--- src/rtl/key_filter.sv ---
// ============================================================================
//  Module      : key_filter
//  Description : Push-button debouncer. Synchronises an active-low button pad,
//                requires CNT_MAX+1 cycles of stable level before accepting a
//                change, and emits single-cycle press / release pulses.
//                Optional long-press detection is enabled by defining the
//                macro KEY_LONG_PRESS_EN (adds parameter LONG_MAX and drives
//                key_long); without it key_long is tied low.
//  Revision    : 1.0 - initial release
// ============================================================================
`default_nettype none

module key_filter #(
    parameter int CNT_MAX  = 999_999
`ifdef KEY_LONG_PRESS_EN
    ,
    parameter int LONG_MAX = 49_999_999
`endif
) (
    input  logic sys_clk,
    input  logic sys_rst,
    input  logic key_in,
    output logic key_out,
    output logic key_press,
    output logic key_release,
    output logic key_long
);

    // Counter must hold the largest terminal count that can be reached.
`ifdef KEY_LONG_PRESS_EN
    localparam int c_CNT_TOP = (LONG_MAX > CNT_MAX) ? LONG_MAX : CNT_MAX;
`else
    localparam int c_CNT_TOP = CNT_MAX;
`endif
    localparam int c_CNT_W = (c_CNT_TOP > 0) ? $clog2(c_CNT_TOP + 1) : 1;

    localparam logic [c_CNT_W-1:0] c_CNT_END = c_CNT_W'(CNT_MAX);
`ifdef KEY_LONG_PRESS_EN
    localparam logic [c_CNT_W-1:0] c_LONG_END = c_CNT_W'(LONG_MAX);
`endif

    localparam logic [1:0] S_IDLE      = 2'd0;
    localparam logic [1:0] S_PRESS_CHK = 2'd1;
    localparam logic [1:0] S_DOWN      = 2'd2;
    localparam logic [1:0] S_REL_CHK   = 2'd3;

    logic               r_sync1;
    logic               r_sync2;
    logic [1:0]         r_state;
    logic [c_CNT_W-1:0] r_cnt;
    logic               r_key_out;
    logic               r_press;
    logic               r_release;
`ifdef KEY_LONG_PRESS_EN
    logic               r_long;
    logic               r_long_done;
`endif

    // Two-flop synchroniser for the asynchronous pad; idles high (released).
    always_ff @(posedge sys_clk) begin
        if (sys_rst) begin
            r_sync1 <= 1'b1;
            r_sync2 <= 1'b1;
        end else begin
            r_sync1 <= key_in;
            r_sync2 <= r_sync1;
        end
    end

    // Debounce FSM: any disagreeing sample in a check state restarts the window.
    always_ff @(posedge sys_clk) begin
        if (sys_rst) begin
            r_state     <= S_IDLE;
            r_cnt       <= '0;
            r_key_out   <= 1'b1;
            r_press     <= 1'b0;
            r_release   <= 1'b0;
`ifdef KEY_LONG_PRESS_EN
            r_long      <= 1'b0;
            r_long_done <= 1'b0;
`endif
        end else begin
            r_press   <= 1'b0;
            r_release <= 1'b0;
`ifdef KEY_LONG_PRESS_EN
            r_long    <= 1'b0;
`endif
            case (r_state)
                S_IDLE: begin
                    if (!r_sync2) begin
                        r_state <= S_PRESS_CHK;
                        r_cnt   <= '0;
                    end
                end
                S_PRESS_CHK: begin
                    if (r_sync2) begin
                        // Bounce (including on the terminal cycle): restart.
                        r_state <= S_IDLE;
                        r_cnt   <= '0;
                    end else if (r_cnt != c_CNT_END) begin
                        r_cnt <= r_cnt + 1'b1;
                    end else begin
                        r_state     <= S_DOWN;
                        r_key_out   <= 1'b0;
                        r_press     <= 1'b1;
                        r_cnt       <= '0;
`ifdef KEY_LONG_PRESS_EN
                        r_long_done <= 1'b0;
`endif
                    end
                end
                S_DOWN: begin
                    if (r_sync2) begin
                        r_state <= S_REL_CHK;
                        r_cnt   <= '0;
                    end
`ifdef KEY_LONG_PRESS_EN
                    else begin
                        // Saturating hold timer; the done flag stops repeats
                        // until a fresh press is accepted.
                        if (r_cnt != c_LONG_END) begin
                            r_cnt <= r_cnt + 1'b1;
                        end else if (!r_long_done) begin
                            r_long      <= 1'b1;
                            r_long_done <= 1'b1;
                        end
                    end
`endif
                end
                S_REL_CHK: begin
                    if (!r_sync2) begin
                        r_state <= S_DOWN;
                        r_cnt   <= '0;
                    end else if (r_cnt != c_CNT_END) begin
                        r_cnt <= r_cnt + 1'b1;
                    end else begin
                        r_state   <= S_IDLE;
                        r_key_out <= 1'b1;
                        r_release <= 1'b1;
                        r_cnt     <= '0;
                    end
                end
                default: begin
                    r_state <= S_IDLE;
                    r_cnt   <= '0;
                end
            endcase
        end
    end

    assign key_out     = r_key_out;
    assign key_press   = r_press;
    assign key_release = r_release;
`ifdef KEY_LONG_PRESS_EN
    assign key_long    = r_long;
`else
    assign key_long    = 1'b0;
`endif

endmodule

`default_nettype wire
--- config.mk ---
export PLATFORM = asap7
export DESIGN_NAME = key_filter
export DESIGN_NICKNAME = d
export VERILOG_FILES = /design/src/rtl/key_filter.sv
export SDC_FILE = /design/constraint.sdc
export NUM_CORES = 1
export LEC_CHECK = 0
export CAP_MARGIN = 20
export CELL_PAD_IN_SITES_DETAIL_PLACEMENT = 2
export CELL_PAD_IN_SITES_GLOBAL_PLACEMENT = 2
export CORE_MARGIN = 0.5
export CORE_UTILIZATION = 38
export CORNER = WC
export CTS_BUF_LIST = BUFx8_ASAP7_75t_R BUFx16f_ASAP7_75t_R
export DETAILED_ROUTE_END_ITERATION = 10
export DONT_BUFFER_PORTS = 1
export PLACE_DENSITY_LB_ADDON = 0.1
export SYNTH_ARGS = -nofsm -noshare
export SYNTH_HDL_FRONTEND = slang
export SYNTH_SLANG_ARGS = --single-unit
--- constraint.sdc ---
# times in ps, capacitances in fF
create_clock -name sys_clk -period 430 [get_ports sys_clk]
set_clock_uncertainty 5 [all_clocks]
set_input_delay 21.5 -clock sys_clk [delete_from_list [all_inputs] [get_ports sys_clk]]
set_output_delay 21.5 -clock sys_clk [all_outputs]
set_load 3 [all_outputs]
==> reports/qor.yml, run 1 <==
detailed_routing:
  avgViaCountPerCell: 5.71
  dr.pass1.iters: 2
  dr_wl_m3_um: 182
  wl_per_cell_um: 1.64
  wl_m2_um: 141
  initialDrtViolationCount: 13
  routed_wl_um: 339
  vias: 1181
  wl_m4_um: 8
  drc: 0
  ant_nets: 0
synthesis:
  ys_ff_latch: 27
  synth.top_cell.area_share_pct: 42.6
  syn_nets: 138
  synth_top_area_cell: "DFFHQNx1"
  yosysSeqAreaShare_pct: 42.6
  yosys-top-cells-area: "DFFHQNx1 43%, NAND2x1 7.1%, AND3x1 5.7%"
  synthDistinctLibCells: 23
  netlist_instances: 135
  synth_warnings: 1
  syn_avg_cell_area_sq_um: 0.137
  syn-cell-area_sq_um: 18.5
floorplanning:
  fp.dieH_um: 7.98
  initial_core_util_pct: 39.7
  design.die.area_sq_um: 63.6
  fp.dieW_um: 7.98
  core.rowCount: 25
  io_pins: 7
  fp.coreArea_sq_um: 46.7
sta:
  fmax_mhz: 2350
  relSlewSlack_pct: 72.2
  hold_violations: 0
  rsz0062_at_grt: "true"
  slew_violations: 0
  fin_crit_sh_pct: 98.8
  final-setup-viol-count: 0
  fin_crit_ps: 425
  hold_slack_ps: 6.09
  worst_slew_pin_slew_ps: 89.1
global_route:
  grt_pass1_wl_um: 568
  grt_overflow_total: 0
  grt_pass1_vias: 1243
  gr-usage-all-layers_pct: 7.51
  grt_start_max_net_pins: 16
critical_path:
  worstSetupStartpoint: "r_cnt[4]"
  crit_path_max_fanout: 11
  start_kind: "flop"
  regToRegStartpoint: "r_cnt[4]"
  arrival_ps: 484
  reg2regPathDepth: 6
  critPathCapture: "r_cnt[19]"
  r2r_end: "r_cnt[19]"
  critPathKind: "reg2reg"
  r2r_slack_ps: 5
  critical_path_required_ps: 489
  cp-end-kind: "flop"
finish:
  area.growth.synth_to_final_pct: 16.2
  final_common_cell: "DFFHQNx1"
  final_cell_mix: "27 x DFFHQNx1, 26 x BUFx2, 15 x NAND2x1, 12 x AND3x1, 10 x OR3x1"
  fillerInstances: 313
  regArea_sq_um: 7.87
  drive_gt1_share_pct: 38.9
  final_nets: 161
  n_antenna_cell: 0
  multiInputGateArea_sq_um: 9.08
clock_network:
  cts.path.max_buffers: 2
  root_buffer: "BUFx8"
  clk_latency_ps: 66
  cts_tree: "built"
  htreeDepth: 1
  clock_sinks: 27
  cts_made_buffers: 3
  cts.clk_slew.worst_paths_ps: 27
power:
  p_leak_uw: 0.262
  finalPower_uw: 103
  ir_drop_mv: 1.19
  power_density_mw_per_mm2: 4780
placement:
  port_buffers: 0
  dpl.hpwl_um: 268
  globalplace.congestion: 0.541
status:
  status: "complete, no violations"
min_path:
  min_path_type: "in2reg"
  hold_start: "sys_rst"
job:
  cap_violations: 0
==> final cells by class <==
type	count	share of cell area (%)
Multi-Input combinational cell	88	42.2
Sequential cell	27	36.6
Timing Repair Buffer	28	9.63
Tap cell	50	6.78
Clock buffer	3	2.44
Inverter	9	1.83
Clock inverter	1	0.271
Tie cell	1	0.203
==> worst min path at each step <==
| stage | endpoint | cells after the start |
|---|---|---|
| after detailed placement | r_state[0] | 1 |
| after CTS | key_out | 3 |
| final | key_out | 3 |
| after global routing | key_out | 3 |
| after global placement | r_state[0] | 1 |
| after floorplan | r_state[0] | 1 |
==> repair_timing <==
item,CTS,global route
setup buffers,0,1
hold buffers,5,0
hold endpoints to repair,6,0
resized for setup,0,1
setup endpoints to repair,0,16
==> where the power goes <==
part	internal (uW)	total (uW)	switching, uW
combinational	2.83	6.04	3.03
clock	19.1	37.0	17.9
sequential	59.3	59.8	0.461
==> per-layer routing <==
| metal | track usage, % | up-vias | part of all wire [%] |
|---|---|---|---|
| M3 | 16.6 | 20 | 54 |
| M6 | 0 | 0 | 0 |
| M2 | 15.7 | 647 | 42 |
| M7 | 0 | - | 0 |
| M4 | 1.52 | 11 | 2.4 |
| M5 | 2.10 | 0 | 2.1 |
| M1 | - | 503 | - |
==> cells by family (layout without fill, tap and decap cells) <==
| kind of cell | count (synthesis) | count (layout) | share of synthesized area (%) |
|---|---|---|---|
| buffers and inverters | 19 | 41 | 8.43 |
| XOR/XNOR | 5 | 5 | 4.33 |
| other | 1 | 1 | 0.236 |
| AO/OA/AOI/OAI | 18 | 18 | 12.1 |
| flip-flops | 27 | 27 | 42.6 |
| AND/OR/NAND/NOR | 65 | 65 | 32.3 |
==> synth_stat cells <==
master    count
XOR2x2        4
AO21x1        3
AO31x2        1
OA211x2       7
OR4x1         6
NOR3x1        1
AND3x1       12
OR2x2         9
BUFx2         4
INVx1         9
XNOR2x2       1
OAI21x1       6
NOR2x1        2
NAND2x1      15
BUFx6f        6
AO211x2       1
OR3x2         1
AND2x2        4
AND4x1        2
OR3x1        10
DFFHQNx1     27
OR5x1         3
TIELOx1       1
==> sequential cells by signal, indices dropped and copies added, names as in the netlist <==
register and cells:
key_out 1, r_state 2, r_sync1 1, key_release 1, key_press 1, r_sync2 1, r_cnt 20
==> critical path, stage by stage (launching register included) <==
cell and delay (ps):
DFFHQNx1 82, OR5x1 90, OR2x2 44, OR3x2 52
OA211x2 71, BUFx3 45, AND2x2 32
==> through the flow <==
stage	std cells	setup WS (ps)	TNS, ps	area (sq um)	utilization [%]
final	207	5.07	0	21.5	46.1
after global routing	207	-5.80	-13.5	21.5	46.1
after CTS	206	1.96	0	21.4	45.8
after detailed placement	197	4.89	0	20.4	43.8
after global placement	197	10.9	0	20.4	43.8
after floorplan	135	-30.9	-154	18.5	-
Note: power is estimated with default switching activity, not from simulation.
==> run 2, diff against run 1 <==
--- a/config.mk
+++ b/config.mk
@@ -14,7 +14,8 @@
 export CTS_BUF_LIST = BUFx8_ASAP7_75t_R BUFx16f_ASAP7_75t_R
 export DETAILED_ROUTE_END_ITERATION = 10
 export DONT_BUFFER_PORTS = 1
-export PLACE_DENSITY_LB_ADDON = 0.1
+export HOLD_SLACK_MARGIN = 5.0
+export PLACE_DENSITY_LB_ADDON = 0.2
 export SYNTH_ARGS = -nofsm -noshare
 export SYNTH_HDL_FRONTEND = slang
 export SYNTH_SLANG_ARGS = --single-unit
==> run 2 against run 1 <==
Against the previous run:
- sequential share of layout area shrank 0.51 points
- register-to-register slack gained 4 ps
- total power grew 0.55%
- design area grew 1.4%
- count of clock-buffer cells in the layout is the same
- utilization grew 0.66 points
- die area is the same
==> reports/qor.yml, run 2 (same netlist as run 1, synthesis figures left out) <==
placement:
  placedCellCount: 197
  port_buffers: 0
  globalplace.congestion: 0.484
  dpl.hpwl_um: 261
sta:
  fmax_mhz: 2380
  fin_crit_sh_pct: 97.9
  final-setup-viol-count: 0
  timing.setup.tns_ps: 0
  relSlewSlack_pct: 71.5
  slew_violations: 0
  fin_crit_ps: 421
  hold_violations: 0
  worst_slew_pin_slew_ps: 91.0
detailed_routing:
  avgViaCountPerCell: 6.03
  vias: 1267
  initialDrtViolationCount: 21
  dr.pass1.iters: 2
  routed_wl_um: 363
  ant_nets: 0
  wl_per_cell_um: 1.73
  drc: 0
power:
  p_leak_uw: 0.267
  power_density_mw_per_mm2: 4740
  finalPower_uw: 103
  ir_drop_mv: 1.69
clock_network:
  cts.clk_slew.worst_paths_ps: 28
  htreeDepth: 1
  clk_latency_ps: 67
  clock_sinks: 27
  cts.path.max_buffers: 2
  cts_made_buffers: 3
  root_buffer: "BUFx8"
  cts_tree: "built"
finish:
  instances_no_fill: 210
  utilization_pct: 46.8
  fillerInstances: 310
  top_regs: "r_cnt x20, r_state x2"
  final_cell_mix: "27 x BUFx2, 27 x DFFHQNx1, 15 x NAND2x1, 12 x AND3x1, 10 x OR3x1"
  regMostFlops: "r_cnt"
  largest_register_ffs: 20
  drive_gt1_share_pct: 40.0
  multiInputGateArea_sq_um: 9.20
  regArea_sq_um: 7.87
  n_antenna_cell: 0
  final_nets: 164
  area.growth.synth_to_final_pct: 17.9
global_route:
  grt_pass1_wl_um: 559
  grt_start_max_net_pins: 16
  grt_pass1_vias: 1263
  gr-usage-all-layers_pct: 7.42
  grt_overflow_total: 0
critical_path:
  cp-end-kind: "flop"
  worstPathCellList: "OR5x1 > OR2x2 > OR3x2 > BUFx2 > OR3x1 > OA211x2"
  critPathBufInv: 1
  start_kind: "flop"
  crit_slowest_cell: "OR5x1"
  critical_path_required_ps: 489
  crit_family: "simple AND/OR/NAND/NOR gates"
  critPathKind: "reg2reg"
  crit_path_max_fanout: 4
  max_stage_delay_ps: 88
  arrival_ps: 480
floorplanning:
  fp.dieW_um: 7.98
  core.rowCount: 25
  fp.dieH_um: 7.98
  design.die.area_sq_um: 63.6
  io_pins: 7
  initial_core_util_pct: 39.7
  fp.coreArea_sq_um: 46.7
min_path:
  min_path_type: "in2reg"
status:
  status: "complete, no violations"
job:
  cap_violations: 0
==> run 2: what timing repair did <==
| action | CTS | global route |
|---|---|---|
| cloned | 0 | 1 |
| pin swaps | 0 | 3 |
| endpoints found under the setup margin | 1 | 7 |
| hold buffers | 5 | 0 |
| setup buffers | 0 | 3 |
| endpoints found under the hold margin | 7 | 0 |
| gates resized for setup | 1 | 4 |
==> run 2: stage by stage <==
| stage | area, sq um | hold WS, ps | setup WS, ps |
|---|---|---|---|
| after floorplan | 18.5 | 11.3 | -30.9 |
| after global placement | 20.4 | 12.3 | 9.22 |
| after detailed placement | 20.4 | 12.4 | 2.59 |
| after CTS | 21.4 | 5.30 | 5.02 |
| after global routing | 21.8 | 6.21 | -1.18 |
| final | 21.8 | 5.30 | 9.18 |
==> run 2: area by class of cell <==
type / instances / area share [%]
inverter: 9 / 1.80
timing repair buffer: 30 / 10.4
clock buffer: 3 / 2.41
tie: 1 / 0.201
multi-input combinational: 89 / 42.2
tap: 50 / 6.68
clock inverter: 1 / 0.267
sequential: 27 / 36.1
==> run 2: power breakdown <==
part	internal [uW]	total [uW]	leakage, uW	switching [uW]
clock network	19.1	37.2	0.0106	18.0
registers	59.3	59.8	0.0703	0.479
logic	3.04	6.45	0.186	3.22
total	81.5	103	0.267	21.7
==> run 2: metal layers <==
| layer | wire [um] | vias to the layer above | GRT usage [%] |
|---|---|---|---|
| M7 | 0 | - | 0 |
| M6 | 0 | 0 | 0 |
| M5 | 7 | 0 | 2.10 |
| M4 | 12 | 9 | 1.38 |
| M3 | 187 | 31 | 16.3 |
| M2 | 156 | 715 | 15.8 |
| M1 | - | 512 | - |
==> run 2: final timing paths <==
path / cells after the start / startpoint / slack (ps) / to
max: 6 / r_cnt[0] / 9 / r_state[1]
min: 3 / sys_rst / 5 / key_out
max reg2reg: 6 / r_cnt[0] / 9 / r_state[1]
min reg2reg: 1 / r_sync1 / 65 / r_sync2
==> run 2: worst register-to-register path, delay by kind of cell (launching register included) <==
family | cells | stage delay, ps
simple gates | 4 | 233
buf+inv | 1 | 44
compound gates | 1 | 53
flops | 1 | 84
==> run 3, diff against run 2 <==
--- a/config.mk
+++ b/config.mk
@@ -5,16 +5,17 @@
 export SDC_FILE = /design/constraint.sdc
 export NUM_CORES = 1
 export LEC_CHECK = 0
+export ABC_AREA = 1
 export CAP_MARGIN = 20
 export CELL_PAD_IN_SITES_DETAIL_PLACEMENT = 2
 export CELL_PAD_IN_SITES_GLOBAL_PLACEMENT = 2
 export CORE_MARGIN = 0.5
 export CORE_UTILIZATION = 38
 export CORNER = WC
-export CTS_BUF_LIST = BUFx8_ASAP7_75t_R BUFx16f_ASAP7_75t_R
 export DETAILED_ROUTE_END_ITERATION = 10
 export DONT_BUFFER_PORTS = 1
 export HOLD_SLACK_MARGIN = 5.0
+export MAX_ROUTING_LAYER = M5
 export PLACE_DENSITY_LB_ADDON = 0.2
 export SYNTH_ARGS = -nofsm -noshare
 export SYNTH_HDL_FRONTEND = slang
==> run 3 against run 2 <==
Against the previous run:
- critical path depth rose by 3
- design area rose by 45%
- register-to-register slack improved by 4 ps
- first-iteration DRC count fell by 33%
- total power rose by 12%
- count of clock-buffer cells in the layout rose by 1
- clock power rose by 17%
- synthesized cell count rose by 64%
- via count rose by 39%
- wire length rose by 49%
- largest cell class unchanged
==> reports/qor.yml, run 3 <==
synthesis:
  netlist_instances: 221
  syn_avg_cell_area_sq_um: 0.125
  yosys-top-cells-count: "36 x NOR2x1, 31 x NAND2x1, 27 x DFFHQNx1, 25 x INVx1, 16 x NOR2x2"
  synth.top_cell.area_share_pct: 28.4
  synth_flop_cell: "DFFHQNx1"
  yosysSeqAreaShare_pct: 28.4
  synthDistinctLibCells: 31
  ys_ff_latch: 27
  syn_nets: 224
  synth_top_area_cell: "DFFHQNx1"
  yosys-top-cells-area: "DFFHQNx1 28%, NOR2x1 11%, NAND2x1 9.8%"
  synth-async-reset-ratio_pct: 0
  yosysMostFrequentCell: "NOR2x1"
  synth_warnings: 1
  syn-cell-area_sq_um: 27.7
power:
  ir_drop_mv: 1.31
  finalPower_uw: 115
  p_leak_uw: 0.384
  combPwrFrac_pct: 10.5
  p_clk_share_pct: 37.6
  p_int_uw: 87.3
  switchingPower_uw: 27.8
  seq_power_share_pct: 51.9
  power_density_mw_per_mm2: 3650
  netSwitchingFraction_pct: 24.0
critical_path:
  max_stage_delay_ps: 119
  cp_common_cell: "NAND2x2"
  start_kind: "flop"
  reg2regPathDepth: 9
  crit_path_max_fanout: 10
  crit_slowest_cell: "DFFHQNx1"
  critPathKind: "reg2reg"
  cp-end-kind: "flop"
  arrival_ps: 473
  worstPathCellList: "INVx1 > NAND2x2 > AND2x4 > INVx1 > OAI21x1 > NAND2x2 > NAND2x2 > BUFx6f > NOR2x1"
  critical_path_required_ps: 486
clock_network:
  clk_latency_ps: 83
  cts.path.max_buffers: 2
  cts.clk_slew.worst_paths_ps: 80
  htreeDepth: 1
  root_buffer: "BUFx2"
  cts_made_buffers: 3
  clock_sinks: 27
  cts_tree: "built"
  post_cts_resized: 0
finish:
  largest_register_ffs: 20
  final_nets: 254
  n_antenna_cell: 0
  fillerInstances: 457
  area.growth.synth_to_final_pct: 14.1
  final_common_cell: "NOR2x1"
  regMostFlops: "r_cnt"
  utilization_pct: 44.6
  final_cell_mix: "36 x NOR2x1, 34 x BUFx2, 31 x NAND2x1, 27 x DFFHQNx1, 25 x INVx1"
  drive_gt1_share_pct: 33.2
  top_regs: "r_cnt x20, r_state x2"
floorplanning:
  fp.coreArea_sq_um: 71.0
  core.rowCount: 31
  io_pins: 7
  fp.dieH_um: 9.54
  initial_core_util_pct: 39.1
  fp.dieW_um: 9.54
  design.die.area_sq_um: 91.0
detailed_routing:
  dr.pass1.iters: 2
  initialDrtViolationCount: 14
  routed_wl_um: 540
  wl_per_cell_um: 1.73
  dr_wl_m3_um: 271
  wl_m4_um: 18
  avgViaCountPerCell: 5.63
  vias: 1758
  ant_nets: 0
  drc: 0
  wl_m2_um: 238
sta:
  worst_slew_pin_slew_ps: 112
  slew_violations: 0
  rsz0062_at_grt: "false"
  hold_slack_ps: 12.7
  relSlewSlack_pct: 65.1
  fmax_mhz: 2400
  final-setup-viol-count: 0
  timing.setup.tns_ps: 0
  fin_crit_sh_pct: 97.0
  hold_violations: 0
  fin_crit_ps: 417
global_route:
  grt_pass1_wl_um: 880
  grt_overflow_total: 0
  grt_pass1_vias: 1831
  gr-usage-all-layers_pct: 10.4
  grt_start_max_net_pins: 17
placement:
  dpl.hpwl_um: 458
  port_buffers: 0
  globalplace.congestion: 0.600
min_path:
  min_path_type: "in2reg"
  whs_path_depth: 5
job:
  cap_violations: 0
status:
  status: "complete, no violations"
run 3: changes by cell type in the layout (fill, tap and decap cells not counted), sizes merged, moves of 7 or more:
cell	delta
AND2	+7
INV	+16
NAND2	+20
NAND3	+9
NOR2	+50
OA211	-8
OAI21	+7
OR3	-8
run 3: final cells by class:
type	instances	area, sq um	share of cell area, %
inverter	26	1.24	3.92
multi-input combinational	159	17.5	55.4
tap	62	1.81	5.71
clock buffer	4	0.656	2.07
timing repair buffer	33	2.49	7.88
sequential	27	7.87	24.9
tie	1	0.0437	0.138
run 3: stage by stage:
| step | instances | setup WS (ps) | cell area [sq um] |
|---|---|---|---|
| 2_1_floorplan | 221 | 20.2 | 27.7 |
| 5_1_grt | 312 | 0.115 | 31.6 |
| 3_5_place_dp | 296 | 21.3 | 30.1 |
| 6_report | 312 | 12.9 | 31.6 |
| 4_1_cts | 309 | 3.14 | 31.4 |
| 3_3_place_gp | 296 | 25.8 | 30.1 |
run 3: power groups by stage:
stage	registers [uW]	logic [uW]	clock network [uW]
global placement	62.3	10.6	0
global route	60.1	12.6	45.2
detailed placement	62.4	10.8	0
CTS	60.0	12.2	44.1
floorplan	62.5	9.94	0
finish	60.0	12.1	43.4
run 3: metal layers:
layer  vias up  global-route usage [%]  part of all wire, %
M5           0                    2.20                  1.9
M4          10                    1.52                  3.3
M3          35                    16.6                   50
M1         740                       -                    -
M7           -                       -                    0
M2         973                    18.4                   44
M6           0                       -                    0
run 3: final timing paths:
check                           slack, ps       start    endpoint
worst min-delay path                   13     sys_rst  r_state[1]
worst max register to register         13  r_state[0]   r_cnt[16]
worst min register to register         61     r_sync1     r_sync2
worst max-delay path                   13  r_state[0]   r_cnt[16]
run 3: kinds of logic after synthesis:
| kind of cell | share of synthesized area [%] |
|---|---|
| buf+inv | 8.21 |
| simple gates | 48.4 |
| other cells | 0.158 |
| xor+xnor | 5.21 |
| flops | 28.4 |
| compound gates | 9.63 |
run 3: what timing repair did:
item,CTS,global route
endpoints found under the hold margin,22,0
setup buffers,0,3
hold buffers,9,0
endpoints found under the setup margin,0,11
run 3: critical path: cells and delay by family (launching register included):
kind / cells / cell delay [ps]
flip-flops: 1 / 119
AND/OR/NAND/NOR: 5 / 130
buffers and inverters: 3 / 107
AO/OA/AOI/OAI: 1 / 30
